## config.mk

```make
export PLATFORM = asap7
export DESIGN_NAME = cmp_sort_ctrl_flat
export DESIGN_NICKNAME = d
export VERILOG_FILES = /design/src/rtl/cmp_sort_if.sv /design/src/rtl/cmp_sort_ctrl.sv /design/src/flat_wrapper.sv
export SDC_FILE = /design/constraint.sdc
export NUM_CORES = 1
export LEC_CHECK = 0
export ABC_AREA = 1
export BUFFER_PORTS_ARGS = -buffer_cell BUFx2_ASAP7_75t_R
export CAP_MARGIN = 15
export CELL_PAD_IN_SITES_DETAIL_PLACEMENT = 1
export CELL_PAD_IN_SITES_GLOBAL_PLACEMENT = 1
export CORE_ASPECT_RATIO = 1.25
export CORE_MARGIN = 1.2
export CORE_UTILIZATION = 45
export CORNER = TC
export CTS_BUF_LIST = BUFx8_ASAP7_75t_R
export DETAILED_ROUTE_END_ITERATION = 12
export PLACE_DENSITY = 0.73
export REMOVE_ABC_BUFFERS = 1
export SLEW_MARGIN = 20
export SYNTH_ARGS = -nofsm -noshare
export SYNTH_HDL_FRONTEND = slang
export SYNTH_SLANG_ARGS = --single-unit
export TNS_END_PERCENT = 100
```

## constraint.sdc

```tcl
# times in ps, capacitances in fF
create_clock -name clk -period 592 [get_ports clk]
set_input_delay 118.4 -clock clk [delete_from_list [all_inputs] [get_ports clk]]
set_output_delay 118.4 -clock clk [all_outputs]
set_load 10 [all_outputs]
```

## src/rtl/cmp_sort_if.sv

```systemverilog
// cmp_sort_if: handshake and bus bundle for cmp_sort_ctrl.
//   master : word source / consumer side (drives start, din, din_valid, dout_ready)
//   slave  : sorter side (drives busy, dout, dout_valid, done, swap_cnt)
interface cmp_sort_if #(
  parameter int unsigned WIDTH = 4
);
  logic             start;
  logic [WIDTH-1:0] din;
  logic             din_valid;
  logic             busy;
  logic [WIDTH-1:0] dout;
  logic             dout_valid;
  logic             dout_ready;
  logic             done;
  logic [7:0]       swap_cnt;

  modport master (
    output start, din, din_valid, dout_ready,
    input  busy, dout, dout_valid, done, swap_cnt
  );

  modport slave (
    input  start, din, din_valid, dout_ready,
    output busy, dout, dout_valid, done, swap_cnt
  );
endinterface

```

## src/rtl/cmp_sort_ctrl.sv

```systemverilog
// cmp_sort_ctrl: loads a block of DEPTH unsigned words, bubble-sorts them in place
// with one shared comparator (early exit on a swap-free pass), then streams them out
// in ascending order over a valid/ready handshake.
//   clk, rst : clock, asynchronous active-high reset
//   bus      : cmp_sort_if.slave (start/din/din_valid in; busy/dout/dout_valid/done/swap_cnt out;
//              dout_ready in)
module cmp_sort_ctrl #(
  parameter int unsigned WIDTH = 4,
  parameter int unsigned DEPTH = 4
) (
  input  logic       clk,
  input  logic       rst,
  cmp_sort_if.slave  bus
);
  localparam int unsigned IW = $clog2(DEPTH);
  localparam int unsigned CW = 8;

  typedef enum logic [1:0] {S_IDLE, S_LOAD, S_SORT, S_OUTPUT} state_t;

  state_t           state_q, state_d;
  logic [WIDTH-1:0] mem_q [DEPTH];
  logic [WIDTH-1:0] mem_d [DEPTH];
  logic [IW-1:0]    wr_idx_q, wr_idx_d;
  logic [IW-1:0]    rd_idx_q, rd_idx_d;
  logic [IW-1:0]    i_q, i_d;
  logic [IW-1:0]    pass_len_q, pass_len_d;
  logic             swapped_q, swapped_d;
  logic             busy_q, busy_d;
  logic [WIDTH-1:0] dout_q, dout_d;
  logic             dout_valid_q, dout_valid_d;
  logic             done_q, done_d;
  logic [CW-1:0]    swap_cnt_q, swap_cnt_d;
  logic             do_swap_c;

  // Shared comparator: strictly greater, so equal words keep their order
  assign do_swap_c = (mem_q[i_q] > mem_q[i_q + IW'(1)]);

  // State and datapath registers
  always_ff @(posedge clk or posedge rst) begin
    if (rst) begin
      state_q      <= S_IDLE;
      for (int k = 0; k < DEPTH; k++) mem_q[k] <= '0;
      wr_idx_q     <= '0;
      rd_idx_q     <= '0;
      i_q          <= '0;
      pass_len_q   <= '0;
      swapped_q    <= 1'b0;
      busy_q       <= 1'b0;
      dout_q       <= '0;
      dout_valid_q <= 1'b0;
      done_q       <= 1'b0;
      swap_cnt_q   <= '0;
    end else begin
      state_q      <= state_d;
      mem_q        <= mem_d;
      wr_idx_q     <= wr_idx_d;
      rd_idx_q     <= rd_idx_d;
      i_q          <= i_d;
      pass_len_q   <= pass_len_d;
      swapped_q    <= swapped_d;
      busy_q       <= busy_d;
      dout_q       <= dout_d;
      dout_valid_q <= dout_valid_d;
      done_q       <= done_d;
      swap_cnt_q   <= swap_cnt_d;
    end
  end

  // Next-state and registered-output logic
  always_comb begin
    state_d      = state_q;
    mem_d        = mem_q;
    wr_idx_d     = wr_idx_q;
    rd_idx_d     = rd_idx_q;
    i_d          = i_q;
    pass_len_d   = pass_len_q;
    swapped_d    = swapped_q;
    busy_d       = busy_q;
    dout_d       = dout_q;
    dout_valid_d = dout_valid_q;
    done_d       = 1'b0;
    swap_cnt_d   = swap_cnt_q;

    case (state_q)
      S_IDLE: begin
        if (bus.start) begin
          state_d    = S_LOAD;
          wr_idx_d   = '0;
          swap_cnt_d = '0;
          busy_d     = 1'b1;
        end
      end
      S_LOAD: begin
        if (bus.din_valid) begin
          mem_d[wr_idx_q] = bus.din;
          if (wr_idx_q == IW'(DEPTH - 1)) begin
            state_d    = S_SORT;
            i_d        = '0;
            pass_len_d = IW'(DEPTH - 1);
            swapped_d  = 1'b0;
          end else begin
            wr_idx_d = wr_idx_q + IW'(1);
          end
        end
      end
      S_SORT: begin
        if (do_swap_c) begin
          mem_d[i_q]          = mem_q[i_q + IW'(1)];
          mem_d[i_q + IW'(1)] = mem_q[i_q];
          swapped_d           = 1'b1;
          if (swap_cnt_q != '1) swap_cnt_d = swap_cnt_q + CW'(1);
        end
        if (i_q == pass_len_q - IW'(1)) begin
          if (!(swapped_q || do_swap_c) || (pass_len_q == IW'(1))) begin
            state_d      = S_OUTPUT;
            rd_idx_d     = '0;
            // First word must reflect a swap made on this very edge
            dout_d       = mem_d[0];
            dout_valid_d = 1'b1;
          end else begin
            pass_len_d = pass_len_q - IW'(1);
            i_d        = '0;
            swapped_d  = 1'b0;
          end
        end else begin
          i_d = i_q + IW'(1);
        end
      end
      S_OUTPUT: begin
        if (bus.dout_ready) begin
          if (rd_idx_q == IW'(DEPTH - 1)) begin
            state_d      = S_IDLE;
            dout_valid_d = 1'b0;
            done_d       = 1'b1;
            busy_d       = 1'b0;
          end else begin
            rd_idx_d = rd_idx_q + IW'(1);
            dout_d   = mem_q[rd_idx_q + IW'(1)];
          end
        end
      end
      default: state_d = S_IDLE;
    endcase
  end

  assign bus.busy       = busy_q;
  assign bus.dout       = dout_q;
  assign bus.dout_valid = dout_valid_q;
  assign bus.done       = done_q;
  assign bus.swap_cnt   = swap_cnt_q;
endmodule

```

## src/flat_wrapper.sv

```systemverilog
// flat-port wrapper written by rule: the top's interface ports become plain ports
module cmp_sort_ctrl_flat 
#(
  parameter int unsigned WIDTH = 4,
  parameter int unsigned DEPTH = 4
)
  (clk, rst, bus_start, bus_din, bus_din_valid, bus_dout_ready, bus_busy, bus_dout, bus_dout_valid, bus_done, bus_swap_cnt);
  cmp_sort_if #(.WIDTH(WIDTH)) bus_i ();
  input  logic clk;
  input  logic rst;
  input wire logic [$bits(bus_i.start)-1:0] bus_start;
  input wire logic [$bits(bus_i.din)-1:0] bus_din;
  input wire logic [$bits(bus_i.din_valid)-1:0] bus_din_valid;
  input wire logic [$bits(bus_i.dout_ready)-1:0] bus_dout_ready;
  output wire logic [$bits(bus_i.busy)-1:0] bus_busy;
  output wire logic [$bits(bus_i.dout)-1:0] bus_dout;
  output wire logic [$bits(bus_i.dout_valid)-1:0] bus_dout_valid;
  output wire logic [$bits(bus_i.done)-1:0] bus_done;
  output wire logic [$bits(bus_i.swap_cnt)-1:0] bus_swap_cnt;
  assign bus_i.start = bus_start;
  assign bus_i.din = bus_din;
  assign bus_i.din_valid = bus_din_valid;
  assign bus_i.dout_ready = bus_dout_ready;
  assign bus_busy = bus_i.busy;
  assign bus_dout = bus_i.dout;
  assign bus_dout_valid = bus_i.dout_valid;
  assign bus_done = bus_i.done;
  assign bus_swap_cnt = bus_i.swap_cnt;
  cmp_sort_ctrl #(.WIDTH(WIDTH), .DEPTH(DEPTH)) u_core (.clk(clk), .rst(rst), .bus(bus_i));
endmodule
```

==> results of run 1 <==
## power groups by stage
stage / clock, uW / combinational [uW] / sequential (uW)
CTS: 77.0 / 725 / 164
finish: 76.2 / 724 / 164
detailed placement: 0 / 723 / 166
global placement: 0 / 713 / 166
global route: 78.9 / 757 / 166
floorplan: 0 / 610 / 177
## synth_stat cells
master,n
AND2x4,1
AOI21x1,26
INVx1,66
NAND2x1,60
DFFASRHQNx1,42
NOR3x2,4
NAND2x2,15
BUFx4f,2
XOR2x2,3
AO21x1,33
XNOR2x2,1
OA21x2,4
BUFx2,6
NOR2x1,53
TIEHIx1,1
AND2x2,17
NOR2x2,19
OR3x1,10
OAI22x1,7
XOR2x1,1
CKINVDCx16,1
INVx2,3
NAND3x1,4
BUFx12f,4
BUFx6f,5
AOI22x1,9
NOR3x1,5
INVx6,1
INVx4,1
AO22x1,4
OAI21x1,55
AND3x1,15
OR4x1,1
## stage by stage
step | instances | total power, uW
global placement | 628 | 879
global route | 636 | 1000
CTS | 636 | 966
floorplan | 503 | 788
detailed placement | 628 | 889
finish | 636 | 964
## how the worst min path moves through the flow
stage | cells after the start | startpoint | endpoint | slack (ps)
floorplan | 1 | u_core.bus.swap_cnt[7] | u_core.bus.swap_cnt[7] | 56
global placement | 1 | u_core.bus.swap_cnt[7] | u_core.bus.swap_cnt[7] | 59
finish | 1 | u_core.bus.swap_cnt[7] | u_core.bus.swap_cnt[7] | 60
detailed placement | 1 | u_core.bus.swap_cnt[7] | u_core.bus.swap_cnt[7] | 60
CTS | 1 | u_core.bus.swap_cnt[7] | u_core.bus.swap_cnt[7] | 60
global route | 1 | u_core.bus.swap_cnt[7] | u_core.bus.swap_cnt[7] | 62
## critical path, cell delays in order (launching register included)
cell,delay [ps]
DFFASRHQNx1,119
INVx4,50
NAND2x2,40
NOR2x1,23
NOR2x1,20
NAND2x2,11
NOR2x1,11
NOR2x1,18
OAI21x1,35
BUFx3,43
AOI21x1,17
OAI21x1,35
NOR2x1,25
NOR2x2,12
## flip-flops by register name, summed over array words and instances, names as in the netlist
register and count:
u_core.mem_q 16, u_core.bus.swap_cnt 8, u_core.bus.dout 4, u_core.i_q 2, u_core.pass_len_q 2, u_core.rd_idx_q 2, u_core.state_q 2, u_core.wr_idx_q 2
u_core.bus.busy 1, u_core.bus.done 1, u_core.bus.dout_valid 1, u_core.swapped_q 1
## area by class of cell
| class | count | area (um^2) |
|---|---|---|
| fill | 927 | 64.4 |
| sequential | 42 | 15.9 |
| tie | 42 | 1.84 |
| multi-input combinational | 347 | 37.8 |
| tap | 94 | 2.74 |
| clock buffer | 8 | 1.40 |
| inverter | 72 | 3.70 |
| timing repair buffer | 31 | 2.38 |
## metal layers
layer	share of wire [%]	wire, um	up-vias
M1	-	-	1621
M2	35	480	2459
M3	59	809	135
M4	4.6	63	23
M5	1.6	22	0
M6	0	0	0
M7	0	0	-
## cell families after synthesis
family / count (synthesis) / synth area share, %
AOI/OAI and AO/OA: 138 / 26.0
xor gates and xnor gates: 5 / 1.36
buffers and inverters: 89 / 10.3
DFF: 42 / 26.6
other: 1 / 0.0730
and+or+nand+nor: 204 / 35.7
==> summary.txt, run 1 <==
Die
  • Die area: 195 um^2
  • Initial core utilization: 46.0%
  • DIE WIDTH: 12.7 um
  • Row count: 47
  • Core Region: 130 um^2
  • Ports: 24
  • Die H: 15.3 um

Power and ir drop
  • Clk pwr share: 7.9%
  • Pwr/cell area: 14700 nW/um^2
  • Psw: 570 uW
  • Net Sw Frac: 59.2%
  • P_int: 394 uW
  • Lkg Pwr: 0.0458 uW
  • VDD IR-drop max: 0.00471 V
  • Reg power frac: 17.0%
  • Logic pwr share: 75.1%

Global routing
  • First-pass GRT wire length: 2170 um
  • Most used routing layer: M3
  • M4 usage: 1.33%
  • Total gr overflow: 0
  • Largest net degree at the start of global routing: 43
  • Routing usage on M3: 21.6%
  • Overall Global Routing Usage: 8.88%
  • GR Util M2: 17.7%
  • Vias in the first global route: 4110

STA
  • Setup tns final: 0 ps
  • Final Hold Vio Count: 0
  • Tmin final: 484 ps
  • Final worst-path cycle share: 81.7%
  • Final Max Tran Viols: 0
  • Fmax achieved: 2.07 GHz
  • Relative slew slack: 55.2%
  • Slew @ Worst Pin: 143 ps
  • Worst Clk Skew: 3.82 ps
  • # setup viols final: 0
  • Setup ws final: 108 ps
  • RSZ-0062 raised after global routing: false
  • Hold WS: 59.7 ps

Critical path
  • CP endpoint: u_core.mem_q[4]
  • Crit path kind: register to register
  • WP data required: 624 ps
  • Critical path arrival: 516 ps
  • CP startpoint: u_core.i_q[0]
  • Reg2reg path depth: 13
  • CP Capture Type: register
  • Critical Path Fanout Max: 11
  • Crit Reg-Reg Endpoint: u_core.mem_q[4]
  • R2r startpoint: u_core.i_q[0]
  • Reg2reg setup slack: 108 ps
  • Worst Setup Start Kind: register

Placement
  • Cell Area, Placed: 64.4 um^2
  • Place WS: 110 ps
  • Detail Placement HPWL: 1100 um
  • RePlAce Congestion: 0.606
  • I/O Buffers: 23

Outcome
  • Outcome: complete, no violations

Run
  • Max Cap Viol: 0

Final layout
  • Inserted Diodes: 0
  • Design Area, Final: 65.8 um^2
  • Share of cells above drive strength 1: 20.1%
  • Syn-to-layout area delta: 9.78%
  • Most frequent cells in the layout: INVx1, NAND2x1, OAI21x1
  • Layout Utilization: 50.5%
  • Most common cell after layout, fill and taps aside: INVx1
  • Net count, final: 550

Synth
  • Flops & latches, synth: 42
  • Leading area contributor after synthesis: DFFASRHQNx1
  • Largest cells by area after synthesis: DFFASRHQNx1, OAI21x1, NAND2x1
  • YS warnings: 1
  • Avg Synthesized Cell Area: 0.125 um^2
  • Register area share after synthesis: 26.6%
  • Post-Syn Area: 59.9 um^2
  • Yosys top cell area share: 26.6%
  • Post-synthesis cell type count: 33
  • Synthesized instance count: 479

Clocking
  • Clk slew on worst S/H paths: 17 ps
  • CTS tree: built
  • # Post-CTS Setup Buffers: 0
  • Htree depth: 2
  • Clock Latency Late Sink: 50 ps
  • Root Buffer: BUFx8
  • Longest Clk Path Bufs: 2
  • Hold Buf Count CTS: 0
  • Total CTS buffers: 5
  • CTS resizes: 0
  • CTS Sinks: 42

Route
  • DRC: 0
  • ANT nets after route: 0
  • Wire per inst: 2.16 um
  • Drt via density: 6.66
  • Initial drt markers: 83
  • Vias: 4238
  • Drt pass-1 iters: 3
  • Total Wirelength: 1380 um

Worst hold path
  • HP Class: register to register
(Power assumes the default switching activity.)
==> run 2: changes to the inputs <==
==> constraint.sdc (replaced) <==
# times in ps, capacitances in fF
create_clock -name clk -period 492 [get_ports clk]
set_input_delay 98.4 -clock clk [delete_from_list [all_inputs] [get_ports clk]]
set_output_delay 98.4 -clock clk [all_outputs]
set_load 10 [all_outputs]
==> summary.txt, run 2 (synthesized netlist as in run 1, its figures left out) <==
Critical path
  • CP Capture Type: register
  • Worst Setup Start Kind: register
  • R2r startpoint: u_core.i_q[0]
  • Reg2reg setup slack: 33 ps (-75 ps)
  • CP startpoint: u_core.i_q[0]
  • Crit Reg-Reg Endpoint: u_core.mem_q[5]
  • CP max-delay cell: DFFASRHQNx1
  • Critical path arrival: 491 ps (-25 ps)
  • Largest stage delay on the critical path: 101 ps (-18 ps)
  • Reg2reg path depth: 13 (unchanged)
  • Critical Path Fanout Max: 11 (unchanged)
  • WP data required: 524 ps (-101 ps)
  • CP cell instances: INVx4, NAND2x2, NOR2x2, NOR2x2, NAND2x2, NAND2x2, NAND3x1, OAI21x1, BUFx3, AOI21x1, OAI21x1, NOR2x1, NOR2x2
  • CP endpoint: u_core.mem_q[5]
  • Crit path kind: register to register

Placement
  • Detail Placement HPWL: 1150 um (+4.4%)
  • Cell Area, Placed: 64.5 um^2 (+0.23%)
  • I/O Buffers: 23 (unchanged)
  • RePlAce Congestion: 0.630 (+4.0%)

Route
  • Vias: 4268 (+0.71%)
  • DRC: 0 (unchanged)
  • Wire per inst: 2.20 um (+1.6%)
  • ANT nets after route: 0 (unchanged)
  • Initial drt markers: 69 (-17%)
  • Drt via density: 6.70 (+0.55%)
  • Drt pass-1 iters: 4 (+1)
  • Total Wirelength: 1400 um (+1.7%)

Clocking
  • Root Buffer: BUFx8
  • CTS resizes: 0 (unchanged)
  • Htree depth: 2 (unchanged)
  • Clk slew on worst S/H paths: 18 ps (about the same)
  • # Post-CTS Setup Buffers: 0 (unchanged)
  • Clock Latency Late Sink: 50 ps (about the same)
  • CTS Sinks: 42 (unchanged)
  • CTS tree: built
  • Longest Clk Path Bufs: 2 (unchanged)
  • Total CTS buffers: 5 (unchanged)
  • Hold Buf Count CTS: 0 (unchanged)

Final layout
  • Design Area, Final: 65.6 um^2 (-0.27%)
  • Largest register FFs: 16 (unchanged)
  • Syn-to-layout area delta: 9.49%
  • Most common cell after layout, fill and taps aside: INVx1
  • Biggest register: u_core.mem_q
  • Most frequent cells in the layout: INVx1, NAND2x1, OAI21x1
  • Inserted Diodes: 0 (unchanged)
  • Share of cells above drive strength 1: 20.1% (-0.037 points)
  • Net count, final: 551 (+0.18%)
  • Filler Cells Inserted: 936 (+0.97%)

Power and ir drop
  • Pwr/cell area: 17500 nW/um^2 (+19%)
  • Clk pwr share: 6.5% (-1.4 points)
  • P_int: 458 uW (+16%)
  • Reg power frac: 17.1% (about the same)
  • Logic pwr share: 76.4% (+1.3 points)
  • Psw: 688 uW (+21%)
  • Net Sw Frac: 60.0% (+0.88 points)
  • VDD IR-drop max: 0.00423 V (-10%)
  • Lkg Pwr: 0.0455 uW (-0.60%)

Global routing
  • Total gr overflow: 0 (unchanged)
  • Overall Global Routing Usage: 9.03% (+0.15 points)
  • Largest net degree at the start of global routing: 24 (-44%)
  • Vias in the first global route: 4111 (+0.024%)
  • First-pass GRT wire length: 2200 um (+1.6%)

Die
  • Row count: 47 (unchanged)
  • Die H: 15.3 um (unchanged)
  • DIE WIDTH: 12.7 um (unchanged)
  • Core Region: 130 um^2 (unchanged)
  • Die area: 195 um^2 (unchanged)
  • Ports: 24 (unchanged)
  • Initial core utilization: 46.0% (unchanged)

STA
  • RSZ-0062 raised after global routing: false
  • Final Hold Vio Count: 0 (unchanged)
  • Hold WS: 58.6 ps (-1.06 ps)
  • Fmax achieved: 2.18 GHz (+5.4%)
  • Final worst-path cycle share: 93.3% (+12 points)
  • Relative slew slack: 43.6% (-12 points)
  • Worst Clk Skew: 3.31 ps (-0.500 ps)
  • # setup viols final: 0 (unchanged)
  • Slew @ Worst Pin: 181 ps (+37.1 ps)
  • Tmin final: 459 ps (-24.7 ps)
  • Final Max Tran Viols: 0 (unchanged)

Worst hold path
  • HP Class: register to register
  • Hold wc startpoint: u_core.bus.swap_cnt[7]

Outcome
  • Outcome: complete, no violations

Run
  • Max Cap Viol: 0 (unchanged)
[run 2: cell types whose count changed in the layout (fill, tap and decap cells not counted)]
cell    delta
BUFx8      -3
BUFx6f     +1
INVx1      +1
INVx3      +1
INVx4      +1
[run 2: final cells by class]
cell class	count	area, um^2	area share [%]
flip-flops and latches	42	15.9	24.3
repair buffers	32	2.52	3.85
inverters	72	3.70	5.65
multi-input cells	347	37.8	57.6
tie cells	42	1.84	2.80
clock inverters	3	0.204	0.311
well taps	94	2.74	4.18
clock buffers	5	0.875	1.33
[run 2: worst min path at each step]
stage,endpoint,slack [ps],cells after the start
floorplan,u_core.bus.swap_cnt[7],56,1
global placement,u_core.bus.swap_cnt[7],58,1
detailed placement,u_core.bus.swap_cnt[7],59,1
CTS,u_core.bus.swap_cnt[7],59,1
global route,u_core.bus.swap_cnt[7],60,1
finish,u_core.bus.swap_cnt[7],59,1
[run 2: layer usage]
metal  share of wire (%)  wire length [um]  GRT usage, %  vias up
M7                     0                 0             0        -
M6                     0                 0             0        0
M5                   1.6                22          1.54        0
M4                   4.6                64          1.27       29
M3                    57               795          21.7      168
M2                    37               516          18.5     2448
M1                     -                 -             -     1623
[run 2: per-stage QoR]
stage | utilization (%) | power, uW | std cells | setup slack (ps) | setup TNS (ps)
final | 50.4 | 1150 | 637 | 33.2 | 0
after global routing | 50.4 | 1190 | 637 | 12.8 | 0
after CTS | 50.4 | 1150 | 637 | 35.0 | 0
after detailed placement | 49.6 | 1070 | 629 | 37.6 | 0
after global placement | 49.6 | 1060 | 629 | 44.1 | 0
after floorplan | - | 948 | 503 | -141 | -2971
[run 2: worst max-delay path, delay by kind of cell (launching register included)]
kind	cells	cell delay [ps]
simple gates	8	159
flops	1	101
buf+inv	2	86
compound gates	3	84
[run 2: power by group through the flow]
stage / sequential [uW] / clock (uW) / combinational [uW]
floorplan: 213 / 0 / 735
global placement: 198 / 0 / 866
detailed placement: 198 / 0 / 873
CTS: 196 / 75.3 / 875
global route: 199 / 78.0 / 915
finish: 196 / 74.6 / 875
==> run 3: changes to the inputs <==
--- a/config.mk
+++ b/config.mk
@@ -18,7 +18,6 @@
 export DETAILED_ROUTE_END_ITERATION = 12
 export PLACE_DENSITY = 0.73
 export REMOVE_ABC_BUFFERS = 1
-export SLEW_MARGIN = 20
 export SYNTH_ARGS = -nofsm -noshare
 export SYNTH_HDL_FRONTEND = slang
 export SYNTH_SLANG_ARGS = --single-unit
==> constraint.sdc (replaced) <==
# times in ps, capacitances in fF
create_clock -name clk -period 580 [get_ports clk]
set_input_delay 116 -clock clk [delete_from_list [all_inputs] [get_ports clk]]
set_output_delay 116 -clock clk [all_outputs]
set_load 10 [all_outputs]
==> summary.txt, run 3 (synthesized netlist as in run 1, its figures left out) <==
Final layout
  • Net count, final: 550 (-0.18%)
  • Inserted Diodes: 0 (unchanged)
  • Largest register FFs: 16 (unchanged)
  • Syn-to-layout area delta: 9.78%
  • Design Area, Final: 65.8 um^2 (+0.27%)
  • Biggest register: u_core.mem_q
  • Most common cell after layout, fill and taps aside: INVx1
  • Non-Filler Instances: 636 (-0.16%)
  • Most frequent cells in the layout: INVx1, NAND2x1, OAI21x1
  • Filler Cells Inserted: 950 (+1.5%)
  • Share of cells above drive strength 1: 20.1% (+0.037 points)

Route
  • Initial drt markers: 77 (+12%)
  • Total Wirelength: 1370 um (-2.1%)
  • M3 wire length: 778 um (-2.1%)
  • Vias: 4224 (-1.0%)
  • Drt via density: 6.64 (-0.88%)
  • ANT nets after route: 0 (unchanged)
  • Routed M4 length: 64 um (unchanged)
  • Wire per inst: 2.15 um (-2.0%)
  • DRC: 0 (unchanged)
  • M2 wire length: 483 um (-6.4%)
  • Drt pass-1 iters: 4 (unchanged)

Critical path
  • WP data required: 612 ps (+88 ps)
  • Critical Path Fanout Max: 11 (unchanged)
  • CP Capture Type: register
  • Critical path arrival: 514 ps (+23 ps)
  • Crit path kind: register to register
  • Reg2reg setup slack: 98 ps (+65 ps)
  • Worst Setup Start Kind: register

Clocking
  • # Post-CTS Setup Buffers: 0 (unchanged)
  • Longest Clk Path Bufs: 2 (unchanged)
  • Root Buffer: BUFx8
  • CTS Sinks: 42 (unchanged)
  • Total CTS buffers: 5 (unchanged)
  • Clk slew on worst S/H paths: 17 ps (about the same)
  • CTS tree: built
  • CTS resizes: 0 (unchanged)
  • Clock Latency Late Sink: 49 ps (about the same)
  • Htree depth: 2 (unchanged)
  • Hold Buf Count CTS: 0 (unchanged)

Die
  • Die H: 15.3 um (unchanged)
  • Initial core utilization: 46.0% (unchanged)
  • Row count: 47 (unchanged)
  • Die area: 195 um^2 (unchanged)
  • Core Region: 130 um^2 (unchanged)
  • DIE WIDTH: 12.7 um (unchanged)
  • Ports: 24 (unchanged)

Placement
  • RePlAce Congestion: 0.606 (-3.9%)
  • Cells after DPL: 628 (-0.16%)
  • Detail Placement HPWL: 1120 um (-3.1%)
  • I/O Buffers: 23 (unchanged)
  • Cell Area, Placed: 64.4 um^2 (-0.23%)

STA
  • RSZ-0062 raised after global routing: false
  • Final worst-path cycle share: 83.1% (-10 points)
  • Relative slew slack: 54.6% (+11 points)
  • Setup tns final: 0 ps (unchanged)
  • Tmin final: 482 ps (+23.1 ps)
  • # setup viols final: 0 (unchanged)
  • Final Hold Vio Count: 0 (unchanged)
  • Final Max Tran Viols: 0 (unchanged)
  • Slew @ Worst Pin: 145 ps (-35.2 ps)
  • Worst Clk Skew: 2.83 ps (-0.490 ps)
  • Fmax achieved: 2.08 GHz (-4.8%)

Global routing
  • Vias in the first global route: 4165 (+1.3%)
  • Largest net degree at the start of global routing: 43 (+79%)
  • Total gr overflow: 0 (unchanged)
  • First-pass GRT wire length: 2170 um (-1.3%)
  • Overall Global Routing Usage: 8.89% (-0.14 points)

Outcome
  • Outcome: complete, no violations

Power and ir drop
  • Total Power: 983 uW (-14%)
  • Lkg Pwr: 0.0458 uW (+0.60%)
  • VDD IR-drop max: 0.00428 V (+1.1%)
  • Pwr/cell area: 14900 nW/um^2 (-14%)

Worst hold path
  • HP Class: register to register

Run
  • Max Cap Viol: 0 (unchanged)
-- run 3: layer usage --
metal	track usage, %	up-vias	share of wire, %
M1	-	1620	-
M2	17.8	2419	35
M3	20.7	154	57
M4	1.70	31	4.7
M5	2.40	0	3.1
M6	0	0	0
M7	0	-	0
-- run 3: worst paths after layout --
check                                  startpoint  depth (start not counted)                      to
max reg2reg                         u_core.i_q[0]                         13         u_core.mem_q[5]
max                                 u_core.i_q[0]                         13         u_core.mem_q[5]
min                        u_core.bus.swap_cnt[7]                          1  u_core.bus.swap_cnt[7]
min in group asynchronous                     rst                          3         u_core.bus.busy
min reg2reg                u_core.bus.swap_cnt[7]                          1  u_core.bus.swap_cnt[7]
max in group asynchronous                     rst                          3         u_core.mem_q[0]
-- run 3: critical path: stages (launching register included) --
cell	delay, ps
DFFASRHQNx1	120
INVx4	50
NAND2x2	40
NOR2x1	23
NOR2x1	19
NAND2x2	11
NOR2x1	11
NOR2x1	18
OAI21x1	35
BUFx3	42
AOI21x1	16
OAI21x1	35
NOR2x1	25
NOR2x2	12
-- run 3: layout make-up --
| cell class | count | area (um^2) | area share, % |
|---|---|---|---|
| Multi-Input combinational cell | 347 | 37.8 | 57.5 |
| Sequential cell | 42 | 15.9 | 24.2 |
| Inverter | 72 | 3.70 | 5.63 |
| Tap cell | 94 | 2.74 | 4.17 |
| Timing Repair Buffer | 31 | 2.38 | 3.61 |
| Tie cell | 42 | 1.84 | 2.79 |
| Clock buffer | 8 | 1.40 | 2.13 |
-- run 3: report_power, final --
| group | switching, uW | internal (uW) | leakage [uW] |
|---|---|---|---|
| clock | 31.3 | 46.6 | 0.00191 |
| sequential | 45.9 | 122 | 0.00687 |
| combinational | 504 | 234 | 0.0370 |
| total | 581 | 402 | 0.0458 |
-- run 3: through the flow --
stage | hold slack [ps] | worst slack, ps | utilization [%]
3_5_place_dp | 60.7 | 98.4 | 49.4
5_1_grt | 61.0 | 75.1 | 50.5
2_1_floorplan | 56.2 | -53.1 | -
4_1_cts | 60.4 | 98.9 | 50.5
3_3_place_gp | 58.5 | 113 | 49.4
6_report | 59.9 | 98.1 | 50.5
